The PDK used here is IHP SG13G2 with a modified .lib file: the timing, capacitance and power values were changed, while the .lef, .gds and wire RC files are unchanged. All results below are for the modified .lib, and differ from what the original PDK gives.

File: config.mk
export PLATFORM = ihp-sg13g2
export DESIGN_NAME = ex_div_iter
export DESIGN_NICKNAME = d
export VERILOG_FILES = /design/src/rtl/ex_div_iter_pkg.sv /design/src/rtl/ex_div_step.sv /design/src/rtl/ex_div_iter.sv
export SDC_FILE = /design/constraint.sdc
export NUM_CORES = 1
export LEC_CHECK = 0
export ABC_CLOCK_PERIOD_IN_PS = 2300
export BUFFER_PORTS_ARGS = -buffer_cell sg13g2_buf_2
export CORE_MARGIN = 25
export CORE_UTILIZATION = 45
export CTS_CLUSTER_DIAMETER = 200
export DETAILED_ROUTE_END_ITERATION = 8
export LIB_FILES = /design/modified/sg13g2_stdcell_typ_1p20V_25C.lib
export PLACE_DENSITY_LB_ADDON = 0.2
export SLEW_MARGIN = 20
export SYNTH_ARGS = -nofsm -noshare
export SYNTH_HDL_FRONTEND = slang
export SYNTH_SLANG_ARGS = --single-unit
File: constraint.sdc
create_clock -name clk -period 2.3 [get_ports clk]
set_input_delay 0.46 -clock clk [delete_from_list [all_inputs] [get_ports clk]]
set_output_delay 0.46 -clock clk [all_outputs]
set_load 0.03 [all_outputs]
File: src/rtl/ex_div_iter_pkg.sv
// Shared definitions for the iterative execute-stage divider:
// FSM state encodings, ready/start levels and the divide aluop codes.
package ex_div_iter_pkg;

    typedef enum logic [1:0] {
        DivFree   = 2'b00,
        DivByZero = 2'b01,
        DivOn     = 2'b10,
        DivEnd    = 2'b11
    } div_state_t;

    localparam logic DivResultReady    = 1'b1;
    localparam logic DivResultNotReady = 1'b0;
    localparam logic DivStart          = 1'b1;
    localparam logic DivStop           = 1'b0;

    localparam logic [7:0] EXE_DIV_OP  = 8'b0001_1010;
    localparam logic [7:0] EXE_DIVU_OP = 8'b0001_1011;

endpackage

File: src/rtl/ex_div_step.sv
// One radix-2 restoring-division step: shift the working register left by
// one, trial-subtract the divisor from the upper half and shift in the
// resulting quotient bit. Purely combinational so a radix-4 variant can
// chain two of these.
module ex_div_step #(
    parameter int DATA_W = 32
) (
    input  logic [2*DATA_W:0] work_i,
    input  logic [DATA_W-1:0] divisor_i,
    output logic [2*DATA_W:0] work_o,
    output logic              q_bit_o
);

    logic [2*DATA_W+1:0] shifted;
    logic [DATA_W+1:0]   upper;
    logic [DATA_W+1:0]   diff;

    // Shift, trial-subtract, keep the difference when it did not borrow.
    always_comb begin
        shifted = {work_i, 1'b0};
        upper   = shifted[2*DATA_W+1:DATA_W];
        diff    = upper - {2'b00, divisor_i};
        q_bit_o = ~diff[DATA_W+1];
        if (q_bit_o) begin
            work_o = {diff[DATA_W:0], shifted[DATA_W-1:1], 1'b1};
        end else begin
            work_o = shifted[2*DATA_W:0];
        end
    end

endmodule

File: src/rtl/ex_div_iter.sv
// Multi-cycle iterative divider (DIV/DIVU) for the execute stage.
// One quotient bit per clock on magnitudes, sign fix-up on the final step.
// result_o = {remainder, quotient}, valid while ready_o is high.
// Optional build macro EX_DIV_EARLY_EXIT_EN: skip the dividend's leading
// zeros so small dividends finish in fewer cycles (same results).
module ex_div_iter
    import ex_div_iter_pkg::*;
#(
    parameter int DATA_W = 32,
    parameter int CNT_W  = $clog2(DATA_W) + 1
) (
    input  logic                  clk,
    input  logic                  rst,
    input  logic                  signed_i,
    input  logic [DATA_W-1:0]     dividend_i,
    input  logic [DATA_W-1:0]     divisor_i,
    input  logic                  start_i,
    input  logic                  annul_i,
    output logic [2*DATA_W-1:0]   result_o,
    output logic                  ready_o
);

    div_state_t          state_reg;
    logic [2*DATA_W:0]   work_reg;
    logic [DATA_W-1:0]   divisor_reg;
    logic [CNT_W-1:0]    cnt_reg;
    logic                q_neg_reg;
    logic                r_neg_reg;
    logic                signed_reg;
    logic [2*DATA_W-1:0] result_reg;
    logic                ready_reg;

    logic [DATA_W-1:0]   dividend_mag;
    logic [DATA_W-1:0]   divisor_mag;
    logic [2*DATA_W:0]   init_work;
    logic [CNT_W-1:0]    init_cnt;
    logic [2*DATA_W:0]   step_work;
    logic                step_q;
    logic [DATA_W-1:0]   quot_raw;
    logic [DATA_W-1:0]   rem_raw;
    logic [DATA_W-1:0]   quot_fix;
    logic [DATA_W-1:0]   rem_fix;

    // Operand magnitudes; DIVU operands are taken as-is.
    assign dividend_mag = (signed_i && dividend_i[DATA_W-1]) ? -dividend_i : dividend_i;
    assign divisor_mag  = (signed_i && divisor_i[DATA_W-1])  ? -divisor_i  : divisor_i;

`ifdef EX_DIV_EARLY_EXIT_EN
    logic [CNT_W-1:0] lead_zeros;

    // Leading-zero count of the dividend magnitude, capped at DATA_W-1 so a
    // zero dividend still runs one step.
    always_comb begin
        lead_zeros = CNT_W'(DATA_W - 1);
        for (int i = 0; i < DATA_W; i++) begin
            if (dividend_mag[i]) begin
                lead_zeros = CNT_W'(DATA_W - 1 - i);
            end
        end
    end

    assign init_work = {{(DATA_W+1){1'b0}}, dividend_mag << lead_zeros};
    assign init_cnt  = lead_zeros;
`else
    assign init_work = {{(DATA_W+1){1'b0}}, dividend_mag};
    assign init_cnt  = '0;
`endif

    ex_div_step #(
        .DATA_W (DATA_W)
    ) u_step (
        .work_i    (work_reg),
        .divisor_i (divisor_reg),
        .work_o    (step_work),
        .q_bit_o   (step_q)
    );

    // Final-step values: raw magnitudes from the step, then sign fix-up.
    assign quot_raw = {step_work[DATA_W-1:1], step_q};
    assign rem_raw  = step_work[2*DATA_W-1:DATA_W];
    assign quot_fix = (signed_reg && q_neg_reg) ? -quot_raw : quot_raw;
    assign rem_fix  = (signed_reg && r_neg_reg) ? -rem_raw  : rem_raw;

    // Divider FSM: accept, iterate, publish and hold the result.
    always_ff @(posedge clk or negedge rst) begin
        if (!rst) begin
            state_reg   <= DivFree;
            work_reg    <= '0;
            divisor_reg <= '0;
            cnt_reg     <= '0;
            q_neg_reg   <= 1'b0;
            r_neg_reg   <= 1'b0;
            signed_reg  <= 1'b0;
            result_reg  <= '0;
            ready_reg   <= DivResultNotReady;
        end else begin
            case (state_reg)
                DivFree: begin
                    if (start_i == DivStart && !annul_i) begin
                        if (divisor_i == '0) begin
                            state_reg <= DivByZero;
                        end else begin
                            state_reg   <= DivOn;
                            work_reg    <= init_work;
                            divisor_reg <= divisor_mag;
                            q_neg_reg   <= dividend_i[DATA_W-1] ^ divisor_i[DATA_W-1];
                            r_neg_reg   <= dividend_i[DATA_W-1];
                            signed_reg  <= signed_i;
                            cnt_reg     <= init_cnt;
                        end
                    end
                end
                DivByZero: begin
                    if (annul_i) begin
                        state_reg <= DivFree;
                    end else begin
                        state_reg  <= DivEnd;
                        result_reg <= '0;
                        ready_reg  <= DivResultReady;
                    end
                end
                DivOn: begin
                    if (annul_i) begin
                        state_reg <= DivFree;
                    end else begin
                        work_reg <= step_work;
                        cnt_reg  <= cnt_reg + 1'b1;
                        if (cnt_reg == CNT_W'(DATA_W - 1)) begin
                            result_reg <= {rem_fix, quot_fix};
                            ready_reg  <= DivResultReady;
                            state_reg  <= DivEnd;
                        end
                    end
                end
                DivEnd: begin
                    if (annul_i || start_i == DivStop) begin
                        state_reg  <= DivFree;
                        result_reg <= '0;
                        ready_reg  <= DivResultNotReady;
                    end
                end
                default: begin
                    state_reg <= DivFree;
                end
            endcase
        end
    end

    assign result_o = result_reg;
    assign ready_o  = ready_reg;

endmodule

File: ihp-sg13g2_excerpts/config.mk
# Some lines of ihp-sg13g2/config.mk
# The design's config.mk overrides what is set with ?=.
export DONT_USE_CELLS += \
sg13g2_lgcp_1 \
sg13g2_sighold \
sg13g2_slgcp_1 \
sg13g2_dfrbp_2
export CORE_MARGIN ?= 17.5
export PLACE_DENSITY ?= 0.65
export MIN_ROUTING_LAYER    ?= Metal2
export MAX_ROUTING_LAYER    ?= Metal5
File: ihp-sg13g2_excerpts/tech.lef
# Some lines of ihp-sg13g2/lef/sg13g2_tech.lef
LAYER Metal2
  TYPE ROUTING ;
  DIRECTION VERTICAL ;
  PITCH 0.48 ;
  WIDTH 0.20 ;
END Metal2
LAYER Metal3
  TYPE ROUTING ;
  DIRECTION HORIZONTAL ;
  PITCH 0.42 ;
  WIDTH 0.20 ;
END Metal3
LAYER Metal4
  TYPE ROUTING ;
  DIRECTION VERTICAL ;
  PITCH 0.48 ;
  WIDTH 0.20 ;
END Metal4
LAYER Metal5
  TYPE ROUTING ;
  DIRECTION HORIZONTAL ;
  PITCH 0.42 ;
  WIDTH 0.20 ;
END Metal5
# Some lines of ihp-sg13g2/lef/sg13g2_stdcell.lef
SITE CoreSite
  CLASS CORE ;
  SIZE 0.48 BY 3.78 ;
END CoreSite
File: ihp-sg13g2_excerpts/setRC.tcl
# Some lines of ihp-sg13g2/setRC.tcl
# kohm/um and pF/um, for estimates until the routed wires are extracted.
set_layer_rc -layer Metal2 -resistance 2.53519E-03 -capacitance 1.69121E-04
set_layer_rc -layer Metal3 -resistance 1.54329E-03 -capacitance 1.82832E-04
set_layer_rc -layer Metal4 -resistance 6.31424E-04 -capacitance 1.66454E-04
set_layer_rc -layer Metal5 -resistance 6.84051E-04 -capacitance 8.57431E-05
set_wire_rc -signal -resistance 2.07259E-03 -capacitance 1.73072E-04
set_wire_rc -clock -resistance 2.48603E-03 -capacitance 1.44812E-04
File: ihp-sg13g2_excerpts/modified/cells.lib
/* modified .lib: these are not the original PDK's values */
/* An excerpt, not the whole library; the values are the modified ones that the flow read. Cells:
   for some kinds of gate, the type with the most total area after synthesis (run 1). Some cells of
   the worst setup path after synthesis (run 1) are included. Delay tables are given for some arcs
   of that path, cut to the rows and columns near its slews and loads. Of an arc's conditions, only
   those that set its delay on the path are kept. Further tables are examples, with their first few
   index points only. Other cells, attributes and tables are omitted. */
/* /design/modified/sg13g2_stdcell_typ_1p20V_25C.lib (modified) */
library (sg13g2_stdcell_typ_1p20V_25C) {
  delay_model : table_lookup;
  capacitive_load_unit (1,pf);
  leakage_power_unit : "1pW";
  time_unit : "1ns";
  voltage_unit : "1V";
  nom_voltage : 1.2;
  power_lut_template (POWER_7x7ds1) {
    variable_1 : input_transition_time;
    variable_2 : total_output_net_capacitance;
  }
  lu_table_template (TIMING_DELAY_7x7ds1) {
    variable_1 : input_net_transition;
    variable_2 : total_output_net_capacitance;
  }
  power_lut_template (passive_POWER_7x1ds1) {
    variable_1 : input_transition_time;
  }
  cell (sg13g2_a21oi_1) {
    area : 9.072;
    cell_leakage_power : 81.2787;
    pin (Y) {
      direction : "output";
      function : "!((A1*A2)+B1)";
      max_capacitance : 0.3;
    }
    pin (A1) {
      direction : "input";
      capacitance : 0.00220016;
    }
    pin (A2) {
      direction : "input";
      capacitance : 0.00222613;
    }
    pin (B1) {
      direction : "input";
      capacitance : 0.00210115;
    }
  }
  cell (sg13g2_a221oi_1) {
    area : 14.5152;
    pin (Y) {
      direction : "output";
      function : "!((A1*A2)+(B1*B2)+C1)";
      max_capacitance : 0.3;
      timing () {
        related_pin : "B1";
        timing_sense : negative_unate;
        timing_type : combinational;
        when : "(A1 * !A2 * B2 * !C1)";
        cell_rise (TIMING_DELAY_7x7ds1) {
          index_1 ("0.0186, 0.0966");
          index_2 ("0.001, 0.0234, 0.039");
          values ( \
            "0.107842, 0.334742, 0.490179", \
            "0.137979, 0.368323, 0.524435" \
          );
        }
      }
    }
    pin (A1) {
      direction : "input";
      capacitance : 0.00216558;
    }
    pin (A2) {
      direction : "input";
      capacitance : 0.0021918;
    }
    pin (B1) {
      direction : "input";
      capacitance : 0.00213491;
    }
    pin (B2) {
      direction : "input";
      capacitance : 0.00220503;
    }
    pin (C1) {
      direction : "input";
      capacitance : 0.00208481;
    }
  }
  cell (sg13g2_and2_1) {
    area : 9.072;
    cell_leakage_power : 89.4465;
    pin (X) {
      direction : "output";
      function : "(A*B)";
      max_capacitance : 0.3;
      timing () {
        related_pin : "A";
        timing_sense : positive_unate;
        timing_type : combinational;
        cell_rise (TIMING_DELAY_7x7ds1) {
          index_1 ("0.0186, 0.0966, 0.174");
          index_2 ("0.001, 0.0234");
          values ( \
            "0.0470712, 0.0959082", \
            "0.0699259, 0.119454", \
            "0.0849238, 0.135038" \
          );
        }
      }
    }
    pin (A) {
      direction : "input";
      capacitance : 0.00236458;
    }
    pin (B) {
      direction : "input";
      capacitance : 0.00235859;
    }
  }
  cell (sg13g2_buf_1) {
    area : 7.2576;
    cell_leakage_power : 75.0156;
    pin (X) {
      direction : "output";
      function : "A";
      max_capacitance : 0.3;
    }
    pin (A) {
      direction : "input";
      capacitance : 0.00196915;
    }
  }
  cell (sg13g2_buf_16) {
    area : 45.36;
    pin (X) {
      direction : "output";
      function : "A";
      max_capacitance : 4.8;
      timing () {
        related_pin : "A";
        timing_sense : positive_unate;
        timing_type : combinational;
        cell_fall (TIMING_DELAY_7x7ds1) {
          index_1 ("0.0186, 0.0966, 0.174");
          index_2 ("0.001, 0.3744, 0.624");
          values ( \
            "0.0631229, 0.12956, 0.165312", \
            "0.100157, 0.167888, 0.203552", \
            "0.124746, 0.194519, 0.230303" \
          );
        }
      }
    }
    pin (A) {
      direction : "input";
      capacitance : 0.0148334;
    }
  }
  cell (sg13g2_dfrbpq_1) {
    area : 48.9888;
    cell_leakage_power : 193.996;
    pin (Q) {
      direction : "output";
      function : "IQ";
      max_capacitance : 0.3;
      timing () {
        related_pin : "CLK";
        timing_sense : non_unate;
        timing_type : rising_edge;
        cell_fall (TIMING_DELAY_7x7ds1) {
          index_1 ("0.0186, 0.0966");
          index_2 ("0.001, 0.0234");
          values ( \
            "0.112628, 0.152656", \
            "0.140083, 0.180203" \
          );
        }
      }
    }
    pin (CLK) {
      direction : "input";
      capacitance : 0.00288047;
      internal_power () {
        rise_power (passive_POWER_7x1ds1) {
          index_1 ("0.0186, 0.0966, 0.174");
          values ( \
            "0.0086165, 0.00831519, 0.00833578" \
          );
        }
      }
    }
    pin (D) {
      direction : "input";
      capacitance : 0.0014764;
    }
    pin (RESET_B) {
      direction : "input";
      capacitance : 0.00529013;
    }
    ff (IQ,IQN) {
      clear : "RESET_B'";
      clocked_on : "CLK";
      next_state : "D";
    }
  }
  cell (sg13g2_inv_1) {
    area : 5.4432;
    cell_leakage_power : 27.7214;
    pin (Y) {
      direction : "output";
      function : "!(A)";
      max_capacitance : 0.3;
      timing () {
        related_pin : "A";
        timing_sense : negative_unate;
        timing_type : combinational;
        cell_rise (TIMING_DELAY_7x7ds1) {
          index_1 ("0.0186, 0.0966");
          index_2 ("0.001, 0.0234");
          values ( \
            "0.0170687, 0.0704644", \
            "0.0330617, 0.105725" \
          );
        }
      }
    }
    pin (A) {
      direction : "input";
      capacitance : 0.00197854;
    }
  }
  cell (sg13g2_mux2_1) {
    area : 18.144;
    cell_leakage_power : 110.853;
    pin (X) {
      direction : "output";
      function : "(!S*A0)+(S*A1)";
      max_capacitance : 0.3;
    }
    pin (A0) {
      direction : "input";
      capacitance : 0.00286397;
    }
    pin (A1) {
      direction : "input";
      capacitance : 0.00297115;
    }
    pin (S) {
      direction : "input";
      capacitance : 0.00520182;
    }
  }
  cell (sg13g2_mux2_2) {
    area : 19.9584;
    pin (X) {
      direction : "output";
      function : "(!S*A0)+(S*A1)";
      max_capacitance : 0.6;
      timing () {
        related_pin : "S";
        timing_sense : negative_unate;
        timing_type : combinational;
        when : "(A0 * !A1)";
        cell_fall (TIMING_DELAY_7x7ds1) {
          index_1 ("0.0186, 0.0966, 0.174");
          index_2 ("0.001, 0.0468");
          values ( \
            "0.107173, 0.159831", \
            "0.129522, 0.182349", \
            "0.143798, 0.196495" \
          );
        }
      }
    }
    pin (A0) {
      direction : "input";
      capacitance : 0.00285524;
    }
    pin (A1) {
      direction : "input";
      capacitance : 0.00296153;
    }
    pin (S) {
      direction : "input";
      capacitance : 0.00519345;
    }
  }
  cell (sg13g2_nand2_1) {
    area : 7.2576;
    cell_leakage_power : 57.6844;
    pin (Y) {
      direction : "output";
      function : "!(A*B)";
      max_capacitance : 0.3;
    }
    pin (A) {
      direction : "input";
      capacitance : 0.00199129;
    }
    pin (B) {
      direction : "input";
      capacitance : 0.0020549;
    }
  }
  cell (sg13g2_nand2b_2) {
    area : 14.5152;
    pin (Y) {
      direction : "output";
      function : "!(!A_N*B)";
      max_capacitance : 0.6;
      timing () {
        related_pin : "A_N";
        timing_sense : positive_unate;
        timing_type : combinational;
        cell_fall (TIMING_DELAY_7x7ds1) {
          index_1 ("0.0186, 0.0966, 0.174");
          index_2 ("0.001, 0.0468, 0.078");
          values ( \
            "0.0909507, 0.203292, 0.275372", \
            "0.132178, 0.244761, 0.316935", \
            "0.160422, 0.274391, 0.34659" \
          );
        }
      }
    }
    pin (A_N) {
      direction : "input";
      capacitance : 0.00151778;
    }
    pin (B) {
      direction : "input";
      capacitance : 0.00387481;
    }
  }
  cell (sg13g2_nor2_1) {
    area : 7.2576;
    cell_leakage_power : 54.7295;
    pin (Y) {
      direction : "output";
      function : "!(A+B)";
      max_capacitance : 0.3;
    }
    pin (A) {
      direction : "input";
      capacitance : 0.00319271;
    }
    pin (B) {
      direction : "input";
      capacitance : 0.00306501;
    }
  }
  cell (sg13g2_nor4_2) {
    area : 21.7728;
    pin (Y) {
      direction : "output";
      function : "!(A+B+C+D)";
      max_capacitance : 0.6;
      timing () {
        related_pin : "C";
        timing_sense : negative_unate;
        timing_type : combinational;
        cell_rise (TIMING_DELAY_7x7ds1) {
          index_1 ("0.0186, 0.0966, 0.174");
          index_2 ("0.001, 0.0468");
          values ( \
            "0.061298, 0.245559", \
            "0.0771606, 0.263061", \
            "0.0878236, 0.279334" \
          );
        }
      }
    }
    pin (A) {
      direction : "input";
      capacitance : 0.00604682;
    }
    pin (B) {
      direction : "input";
      capacitance : 0.00600302;
    }
    pin (C) {
      direction : "input";
      capacitance : 0.00595566;
    }
    pin (D) {
      direction : "input";
      capacitance : 0.00581067;
    }
  }
  cell (sg13g2_o21ai_1) {
    area : 9.072;
    cell_leakage_power : 82.316;
    pin (Y) {
      direction : "output";
      function : "!((A1+A2)*B1)";
      max_capacitance : 0.3;
      timing () {
        related_pin : "A1";
        timing_sense : negative_unate;
        timing_type : combinational;
        cell_fall (TIMING_DELAY_7x7ds1) {
          index_1 ("0.0966, 0.174, 0.3294");
          index_2 ("0.001, 0.0234");
          values ( \
            "0.0680873, 0.164196", \
            "0.083594, 0.191857", \
            "0.103667, 0.236731" \
          );
        }
      }
      internal_power () {
        related_pin : "B1";
        rise_power (POWER_7x7ds1) {
          index_1 ("0.0186, 0.0966");
          index_2 ("0.001, 0.0234");
          values ( \
            "0.00186423, 0.00242956", \
            "0.00169541, 0.00216974" \
          );
        }
      }
    }
    pin (A1) {
      direction : "input";
      capacitance : 0.00232637;
    }
    pin (A2) {
      direction : "input";
      capacitance : 0.00230501;
    }
    pin (B1) {
      direction : "input";
      capacitance : 0.00221464;
    }
  }
  cell (sg13g2_or4_1) {
    area : 14.5152;
    cell_leakage_power : 70.7421;
    pin (X) {
      direction : "output";
      function : "(A+B+C+D)";
      max_capacitance : 0.3;
      timing () {
        related_pin : "B";
        timing_sense : positive_unate;
        timing_type : combinational;
        cell_fall (TIMING_DELAY_7x7ds1) {
          index_1 ("0.0186, 0.0966");
          index_2 ("0.001, 0.0234, 0.039");
          values ( \
            "0.121488, 0.179733, 0.207362", \
            "0.13926, 0.19761, 0.225361" \
          );
        }
      }
    }
    pin (A) {
      direction : "input";
      capacitance : 0.00253609;
    }
    pin (B) {
      direction : "input";
      capacitance : 0.00244721;
    }
    pin (C) {
      direction : "input";
      capacitance : 0.0024151;
    }
    pin (D) {
      direction : "input";
      capacitance : 0.00233464;
    }
  }
  cell (sg13g2_xnor2_1) {
    area : 14.5152;
    cell_leakage_power : 83.7498;
    pin (Y) {
      direction : "output";
      function : "!(A^B)";
      max_capacitance : 0.3;
      timing () {
        related_pin : "A";
        timing_sense : non_unate;
        timing_type : combinational;
        cell_rise (TIMING_DELAY_7x7ds1) {
          index_1 ("0.0186, 0.0966");
          index_2 ("0.001, 0.0234");
          values ( \
            "0.0331816, 0.113713", \
            "0.0499821, 0.133336" \
          );
        }
      }
      internal_power () {
        related_pin : "B";
        rise_power (POWER_7x7ds1) {
          index_1 ("0.0186, 0.0966");
          index_2 ("0.001, 0.0234, 0.039");
          values ( \
            "0.0081933, 0.00815925, 0.00797336", \
            "0.00784599, 0.00800837, 0.00796891" \
          );
        }
      }
    }
    pin (A) {
      direction : "input";
      capacitance : 0.00505961;
    }
    pin (B) {
      direction : "input";
      capacitance : 0.00457948;
    }
  }
}
Results with the modified .lib:
# The excerpt's cells in the synthesized netlist (run 1)
# cell n area_um2
set synth_cells_by_type {}
lappend synth_cells_by_type {dfrbpq_1 173 8475.1}
lappend synth_cells_by_type {xnor2_1 116 1683.8}
lappend synth_cells_by_type {o21ai_1 176 1596.7}
lappend synth_cells_by_type {nand2_1 194 1408.0}
lappend synth_cells_by_type {buf_1 146 1059.6}
lappend synth_cells_by_type {nor2_1 118 856.4}
lappend synth_cells_by_type {a21oi_1 88 798.3}
lappend synth_cells_by_type {a221oi_1 50 725.8}
lappend synth_cells_by_type {inv_1 91 495.3}
lappend synth_cells_by_type {and2_1 36 326.6}
lappend synth_cells_by_type {or4_1 18 261.3}
lappend synth_cells_by_type {mux2_1 14 254.0}
lappend synth_cells_by_type {nor4_2 6 130.6}
lappend synth_cells_by_type {buf_16 1 45.4}
lappend synth_cells_by_type {mux2_2 1 20.0}
lappend synth_cells_by_type {nand2b_2 1 14.5}
lappend synth_cells_by_type {{other types (23)} 538 5930.1}
lappend synth_cells_by_type {{all cells} 1767 24081.4}

# Slew, load and delay along the worst setup path after synthesis (run 1)
# Ideal clock, no wire load.
dict set report synth_launch {
  kind {reg2reg}
  launch_clock_arrival_ns 0.0000
}
# cell arc edges in_slew_ns output_load_pF arc_delay_ns
set synth_arcs {}
lappend synth_arcs {dfrbpq_1 {CLK to Q} {rise to fall} 0.0000 0.0146 0.1303}
lappend synth_arcs {buf_16 {A to X} {fall to fall} 0.0390 0.0268 0.0774}
lappend synth_arcs {nand2b_2 {A_N to Y} {fall to fall} 0.0217 0.0073 0.1081}
lappend synth_arcs {buf_8 {A to X} {fall to fall} 0.0411 0.0173 0.0795}
lappend synth_arcs {a221oi_1 {B1 to Y} {fall to rise} 0.0229 0.0024 0.1236}
lappend synth_arcs {o21ai_1 {A1 to Y} {rise to fall} 0.1135 0.0022 0.0769}
lappend synth_arcs {buf_2 {A to X} {fall to fall} 0.0408 0.0079 0.0807}
lappend synth_arcs {nand3_1 {A to Y} {fall to rise} 0.0265 0.0034 0.0377}
lappend synth_arcs {buf_4 {A to X} {rise to rise} 0.0464 0.0107 0.0937}
lappend synth_arcs {nand2_1 {A to Y} {rise to fall} 0.0295 0.0031 0.0457}
lappend synth_arcs {buf_4 {A to X} {fall to fall} 0.0349 0.0132 0.0787}
lappend synth_arcs {a221oi_1 {A1 to Y} {fall to rise} 0.0258 0.0034 0.1475}
lappend synth_arcs {buf_4 {A to X} {rise to rise} 0.1269 0.0254 0.1446}
lappend synth_arcs {mux2_2 {S to X} {rise to fall} 0.0465 0.0073 0.1224}
lappend synth_arcs {buf_8 {A to X} {fall to fall} 0.0292 0.0166 0.0736}
lappend synth_arcs {nand2_2 {B to Y} {fall to rise} 0.0222 0.0034 0.0315}
lappend synth_arcs {buf_4 {A to X} {rise to rise} 0.0226 0.0138 0.0834}
lappend synth_arcs {nand4_1 {A to Y} {rise to fall} 0.0315 0.0020 0.0750}
lappend synth_arcs {a21o_1 {A1 to X} {fall to fall} 0.0681 0.0022 0.1294}
lappend synth_arcs {buf_2 {A to X} {fall to fall} 0.0292 0.0153 0.0852}
lappend synth_arcs {nor4_2 {C to Y} {fall to rise} 0.0367 0.0149 0.1209}
lappend synth_arcs {nand4_1 {B to Y} {rise to fall} 0.1257 0.0031 0.1313}
lappend synth_arcs {buf_4 {A to X} {fall to fall} 0.0908 0.0130 0.1055}
lappend synth_arcs {or4_1 {B to X} {fall to fall} 0.0275 0.0020 0.1261}
lappend synth_arcs {nand3_1 {B to Y} {fall to rise} 0.0261 0.0015 0.0362}
dict set report synth_capture {
  t_arrival_ns 2.3454
  t_required_ns 2.2106
  path_slack_ns -0.1348
}

Results with the modified .lib:
==> impl_metrics.yaml, run 1 <==
run_status:
  status: "complete, but fails checks"
  violations: "max-fanout violations, negative setup slack"
clock_network:
  htreeDepth: 5
  worstSkewPairLatency_ns: 0.36
  cts.clk_slew.worst_paths_ns: 0.03
  numCtsBuffers: 49
  cts_sinks: 173
  cts.path.max_buffers: 3
  cts_hold_buf: 0
  cts_tree: "built"
  root_buffer: "buf_8"
detailed_routing:
  wl_per_cell_um: 27.40
  drt-initial-drc-count: 822
  vias: 13540
  postRouteAntennaNets: 0
  drcViolationCount: 0
  viasPerCell: 6.177
  wl_mm: 60.06
  dr.pass1.iters: 4
die:
  chipWidth_um: 281.3
  start_util: 0.4599
  row_count: 60
  core_mm2: 0.05236
  taps: 0
  io_pins: 134
  die_h_um: 281.3
  die_area_mm2: 0.07915
timing:
  report.final.hold_viol_count: 0
  timing.fmax_ghz: 0.3836
  finalSetupViolations: 36
  drv_fanout: 1
  worst_pin_slew_ns: 0.3115
  setup_tns_ns: -6.196
  slew_viol_final: 0
  setup_ws_ns: -0.3068
  relSlewSlack: 0.8758
  fin_worst_skew_ns: 0.009858
  post-route-period-util: 1.133
  post-route-min-period_ns: 2.607
  grt_setup_unrepaired: "true"
critical_path:
  critPathSlowestCell: "a21o_1"
  max_stage_delay_ns: 0.21
  path_cells: "nand2b_2 > buf_1 > a221oi_1 > o21ai_1 > buf_1 > buf_1 > a21o_1 > nand2_1 > nand4_1 > mux2_1 > a21o_1 > a22oi_1 > nand4_1 > buf_2 > nor2_2 > buf_1 > buf_2 > nand3_1 > a21o_1 > nand3_1"
  crit_type: "flop to flop"
  crit_buf_inv: 6
  cp.depth: 20
  reg2reg_depth: 20
  worstPathRequired_ns: 2.56
  crit_fanout: 5
  cp_data_arrival_time_ns: 2.87
  critPathLaunchType: "flop"
  crit_path_end_kind: "flop"
  crit_family: "compound AO/OA/AOI/OAI gates"
  crit_path_frequent_cell: "buf_1"
synthesis:
  syn_inst: 1767
  syn_area_mm2: 0.02408
  synth_top_area_frac: 0.3519
  ys_warn_count: 1
  synth_seq_cells: 173
  synthDistinctLibCells: 39
  syn_nets: 1836
  synth_top_area_cell: "dfrbpq_1"
  seq_area_frac_synth: 0.3519
  syn_avg_cell_area_um2: 13.63
  yosys-top-cells-area: "dfrbpq_1 35%, xnor2_1 7.0%, o21ai_1 6.6%"
cells_and_area:
  num_antenna_cells: 0
  fin_nets: 2250
  largest_reg_flops: 65
  areaGrowthSynthToFinish_pct: 25.60
  layout-drive-gt1-share: 0.1957
  final_area_mm2: 0.03025
placed_design:
  port-buffer-count: 133
  dpl-instance-area_mm2: 0.02613
  place_congestion: 0.4928
  dp_hpwl_mm: 46.81
  dpl_worst_slack_ns: -0.5015
job:
  cap_violations: 0
power:
  totalPowerFinal_uw: 8645
  powerDensity_mw_per_mm2: 285.8
  vdd_drop_max_mv: 6.523
  p_leak_uw: 1.014
worst_hold_path:
  whs_path_depth: 2
  hp-class: "flop to flop"
grt:
  grt_pass1_wl_mm: 89.31
  grt_pass1_vias: 13190
  overflow: 0
  grt_max_degree: 17
  grt_usage: 0.09448
  antenna_found_initial: 0
-- layout make-up --
class,count,area (um2)
fill,2875,22120
multi-input combinational,1261,13480
sequential,173,8477
timing repair buffer,605,6102
clock buffer,62,1693
inverter,91,495.3
-- Yosys cell counts, drive strengths merged --
library cell and count:
buf 242, nand2 195, o21ai 176, dfrbpq 173
nor2 120, xnor2 116, a21oi 92, inv 91
nor3 64, nand3 53, nand2b 51, a221oi 50
xor2 46, nor2b 38, and2 36, nand4 36
a21o 33, a22oi 30, nor4 27, or4 18
or2 17, or3 16, mux2 15, nand3b 12
and3 11, and4 9
-- through the flow --
step	utilization	cells	hold slack [ns]
final	0.5777	2192	0.2126
after global routing	0.5777	2192	0.2254
after detailed placement	0.4991	2070	0.2119
after global placement	0.4991	2070	0.2088
after floorplan	-	1767	0.2016
after CTS	0.5420	2176	0.2174
-- power by group --
part           internal [uW]  switching (uW)  total (uW)
Clock                   2290            1040        3330
Sequential              3410             161        3570
Combinational            811             931        1740
-- path summary, 6_finish.rpt --
kind	from	endpoint	slack, ns
worst min register to register	result_o[10]$_DFFE_PN0P_	result_o[10]$_DFFE_PN0P_	0.21
worst max register to register	work_reg[31]$_DFFE_PN0P_	result_o[50]$_DFFE_PN0P_	-0.31
worst min-delay path	result_o[10]$_DFFE_PN0P_	result_o[10]$_DFFE_PN0P_	0.21
max in group asynchronous	rst	work_reg[48]$_DFFE_PN0P_	1.25
min in group asynchronous	rst	result_o[28]$_DFFE_PN0P_	0.34
worst max-delay path	work_reg[31]$_DFFE_PN0P_	result_o[50]$_DFFE_PN0P_	-0.31
-- placed cells by master, fill, tap and decap left out, types with 9 or more instances in the layout --
cell type  instances
or2_1             17
buf_1            374
or4_1             18
nand3_1           53
a21oi_2           39
a21o_1            32
nand2_2           30
a21oi_1           53
nor4_1            15
and4_1             9
nand4_1           36
nand3b_1          12
and3_1            10
xnor2_1          116
buf_8             53
mux2_1            13
nor3_1            35
a221oi_1          50
nand2b_1          50
nor3_2            29
nand2_1          165
nor2_1           100
buf_4             17
buf_2            180
o21ai_1          176
nor2b_1           38
xor2_1            46
and2_1            36
or3_1             16
a22oi_1           30
dfrbpq_1         172
buf_16            43
nor4_2            12
nor2_2            20
inv_1             91
-- per-layer routing --
| metal | share of wire | track usage | vias to the layer above | wire [um] |
|---|---|---|---|---|
| Metal4 | 0.044 | 0.004849 | 2 | 2647 |
| Metal5 | 0.000067 | 0 | - | 4 |
| Metal1 | - | - | 6912 | - |
| Metal3 | 0.41 | 0.1450 | 424 | 24860 |
| Metal2 | 0.54 | 0.2379 | 6202 | 32550 |
-- cell families (layout without fill, tap and decap cells) --
family / after synthesis / count (layout) / synth area share
simple gates: 703 / 703 / 0.2618
flops: 173 / 173 / 0.3519
xor+xnor: 162 / 162 / 0.09765
compound gates: 381 / 381 / 0.1630
buf+inv: 333 / 758 / 0.1142
mux: 15 / 15 / 0.01138
-- worst reg2reg max path, stage by stage (launching register included) --
cell and delay [ns]:
dfrbpq_2 0.15, nand2b_2 0.14, buf_1 0.08, a221oi_1 0.16, o21ai_1 0.11, buf_1 0.08, buf_1 0.08, a21o_1 0.21
nand2_1 0.07, nand4_1 0.17, mux2_1 0.13, a21o_1 0.15, a22oi_1 0.14, nand4_1 0.14, buf_2 0.12, nor2_2 0.08
buf_1 0.10, buf_2 0.09, nand3_1 0.12, a21o_1 0.17, nand3_1 0.04
-- what timing repair did --
item                                    4_1_cts  5_1_grt
endpoints found under the setup margin      127      163
setup buffers                                45       33
gates cloned                                  0        0
pin swaps                                    32       81
gates resized for setup                      43      212
No activity file was read; power rests on OpenSTA's default activity.
==> run 2: changes to the inputs <==
--- a/config.mk
+++ b/config.mk
@@ -5,6 +5,7 @@
 export SDC_FILE = /design/constraint.sdc
 export NUM_CORES = 1
 export LEC_CHECK = 0
+export ABC_AREA = 1
 export ABC_CLOCK_PERIOD_IN_PS = 2300
 export BUFFER_PORTS_ARGS = -buffer_cell sg13g2_buf_2
 export CORE_MARGIN = 25
Results with the modified .lib:
==> run 2 against run 1 <==
  * The run still ends with max-fanout violations, negative setup slack unresolved
  * Global-route usage is 0.11 points higher
  * Cell count is 0.14% lower
  * Non-clock buffer count is 67 higher
  * Wire length is 17% lower
  * Die area is 12% lower
  * Worst setup slack worse by 0.24 ns
  * Via count is 12% lower
  * Core utilization is 6.6 points higher
==> impl_metrics.yaml, run 2 <==
run_status:
  status: "complete, but fails checks"
  violations: "max-fanout violations, negative setup slack"
clock_network:
  cts_tree: "built"
  root_buffer: "buf_8"
  cts.path.max_buffers: 3
  cts_sinks: 173
  numCtsBuffers: 49
  worstSkewPairLatency_ns: 0.35
  htreeDepth: 5
  cts.clk_slew.worst_paths_ns: 0.03
worst_hold_path:
  whs_path_depth: 2
  worstHoldStart: "cnt_reg[3]$_DFFE_PN0P_"
  hp-class: "flop to flop"
  hold_path_end: "cnt_reg[3]$_DFFE_PN0P_"
synthesis:
  syn_avg_cell_area_um2: 13.38
  synth_commonest_cells: "298 x nor2_1, 270 x inv_1, 173 x dfrbpq_1"
  ys_warn_count: 1
  synth.most_common_cell: "nor2_1"
  seq_area_frac_synth: 0.4133
  syn_area_mm2: 0.02051
  synth_top_area_frac: 0.4133
  yosys-top-cells-area: "dfrbpq_1 41%, nor2_1 11%, inv_1 7.2%"
  syn_inst: 1533
  synth_seq_cells: 173
  ys.flop_type: "dfrbpq_1"
  syn_nets: 1602
  synth_top_area_cell: "dfrbpq_1"
  synthDistinctLibCells: 32
detailed_routing:
  wl_per_cell_um: 22.90
  dr.pass1.iters: 5
  postRouteAntennaNets: 0
  drt-initial-drc-count: 647
  vias: 11880
  drcViolationCount: 0
  viasPerCell: 5.428
  wl_mm: 50.13
critical_path:
  reg2reg_slack_ns: -0.54
  crit_family: "simple AND/OR/NAND/NOR gates"
  crit_path_end_kind: "flop"
  reg2reg_depth: 51
  max_stage_delay_ns: 0.15
  crit_buf_inv: 4
  r2r-end: "result_o[57]$_DFFE_PN0P_"
  critPathSlowestCell: "nand3_1"
  critPathLaunchType: "flop"
  crit_fanout: 5
  crit_start: "work_reg[32]$_DFFE_PN0P_"
  worstPathRequired_ns: 2.57
  reg2reg_from: "work_reg[32]$_DFFE_PN0P_"
  crit_type: "flop to flop"
  cp_data_arrival_time_ns: 3.12
  crit_path_frequent_cell: "nor2b_2"
placed_design:
  dp_hpwl_mm: 37.11
  place_congestion: 0.5114
  port-buffer-count: 133
  dpl_worst_slack_ns: -0.6330
  dpl-instance-area_mm2: 0.02387
  dp_cells: 1942
cells_and_area:
  num_antenna_cells: 0
  final_common_cell: "buf_1"
  areaGrowthSynthToFinish_pct: 41.28
  instances_no_fill: 2189
  final_cell_mix: "439 x buf_1, 259 x inv_1, 257 x nor2_1, 175 x buf_2, 172 x dfrbpq_1"
  layout-drive-gt1-share: 0.2490
  largest_reg_flops: 65
  fin_nets: 2247
  final_area_mm2: 0.02897
  n_fill_cell: 2317
timing:
  finalSetupViolations: 155
  timing.fmax_ghz: 0.3517
  drv_fanout: 1
  fin_worst_skew_ns: 0.006977
  post-route-period-util: 1.236
  worst_pin_slew_ns: 0.2864
  grt_setup_unrepaired: "true"
  slew_viol_final: 0
  post-route-min-period_ns: 2.844
  setup_ws_ns: -0.5437
  report.final.hold_viol_count: 0
  relSlewSlack: 0.8858
job:
  cap_violations: 0
power:
  totalPowerFinal_uw: 13680
  p_leak_uw: 0.7643
  powerDensity_mw_per_mm2: 472.1
  vdd_drop_max_mv: 10.49
grt:
  grt_pass1_vias: 12320
  grtUsagemetal3: 0.1481
  metal4_usage: 0.005499
  top_usage_layer: "Metal2"
  grt_max_degree: 17
  gr-usage-metal2: 0.2386
  grt_pass1_wl_mm: 79.10
  grt_usage: 0.09556
  overflow: 0
  antenna_found_initial: 0
die:
  row_count: 56
  start_util: 0.4556
  chipWidth_um: 263.5
  core_mm2: 0.04501
  io_pins: 134
  die_area_mm2: 0.06942
  die_h_um: 263.5
  taps: 0
-- run 2: changes by cell type in the layout (fill, tap and decap cells not counted), sizes merged, moves of 47 or more --
cell,change
nand3,-49
inv,+182
nor2,+186
o21ai,-135
buf,+67
nand2,-116
nand2b,-47
-- run 2: worst register-to-register path, delay by kind of cell (launching register included) --
| kind | cells | stage delay (ns) |
|---|---|---|
| AO/OA/AOI/OAI | 2 | 0.13 |
| XOR/XNOR | 3 | 0.24 |
| AND/OR/NAND/NOR | 42 | 1.98 |
| buffers and inverters | 4 | 0.29 |
| flip-flops | 1 | 0.14 |
-- run 2: stage by stage --
stage	setup TNS, ns	utilization	hold WS (ns)
2_1_floorplan	-4.997	-	0.1956
5_1_grt	-65.56	0.6437	0.2285
3_5_place_dp	-77.53	0.5303	0.2143
6_report	-26.38	0.6437	0.2222
4_1_cts	-20.18	0.6179	0.2236
3_3_place_gp	-69.98	0.5303	0.2081
-- run 2: logic make-up after synthesis --
| group | synth area share |
|---|---|
| AO/OA/AOI/OAI | 0.1371 |
| buffers and inverters | 0.1053 |
| XOR/XNOR | 0.09839 |
| flip-flops | 0.4133 |
| AND/OR/NAND/NOR | 0.2459 |
-- run 2: layout make-up --
| type | count | area [um2] | area share |
|---|---|---|---|
| clock buffer | 62 | 1693 | 0.05843 |
| inverter | 273 | 1530 | 0.05279 |
| timing repair buffer | 672 | 6476 | 0.2235 |
| multi-input combinational | 1009 | 10800 | 0.3727 |
| sequential | 173 | 8477 | 0.2926 |
-- run 2: what timing repair did --
| item | 4_1_cts | 5_1_grt |
|---|---|---|
| hold buffers | 0 | 0 |
| resized for setup | 131 | 196 |
| endpoints found under the setup margin | 159 | 168 |
| endpoints found under the hold margin | 0 | 0 |
| setup buffers | 244 | 65 |
| pin swaps | 36 | 65 |
| cloned | 0 | 0 |
-- run 2: worst max-delay path by stage --
stage	cells after the start	to	slack [ns]
floorplan	51	result_o[60]$_DFFE_PN0P_	-0.28
global placement	25	work_reg[6]$_DFFE_PN0P_	-0.62
detailed placement	25	work_reg[27]$_DFFE_PN0P_	-0.63
CTS	54	result_o[27]$_DFFE_PN0P_	-0.51
global route	50	result_o[57]$_DFFE_PN0P_	-0.84
finish	51	result_o[57]$_DFFE_PN0P_	-0.54
-- run 2: layer usage --
metal / vias up / wire length [um]
Metal4: 4 / 1909
Metal5: - / 7
Metal1: 6326 / -
Metal3: 301 / 21340
Metal2: 5251 / 26870
-- run 2: where the power goes --
part	total (uW)	internal [uW]	switching, uW
clock network	3270	2290	989
logic	5680	2480	3210
registers	4720	4280	441
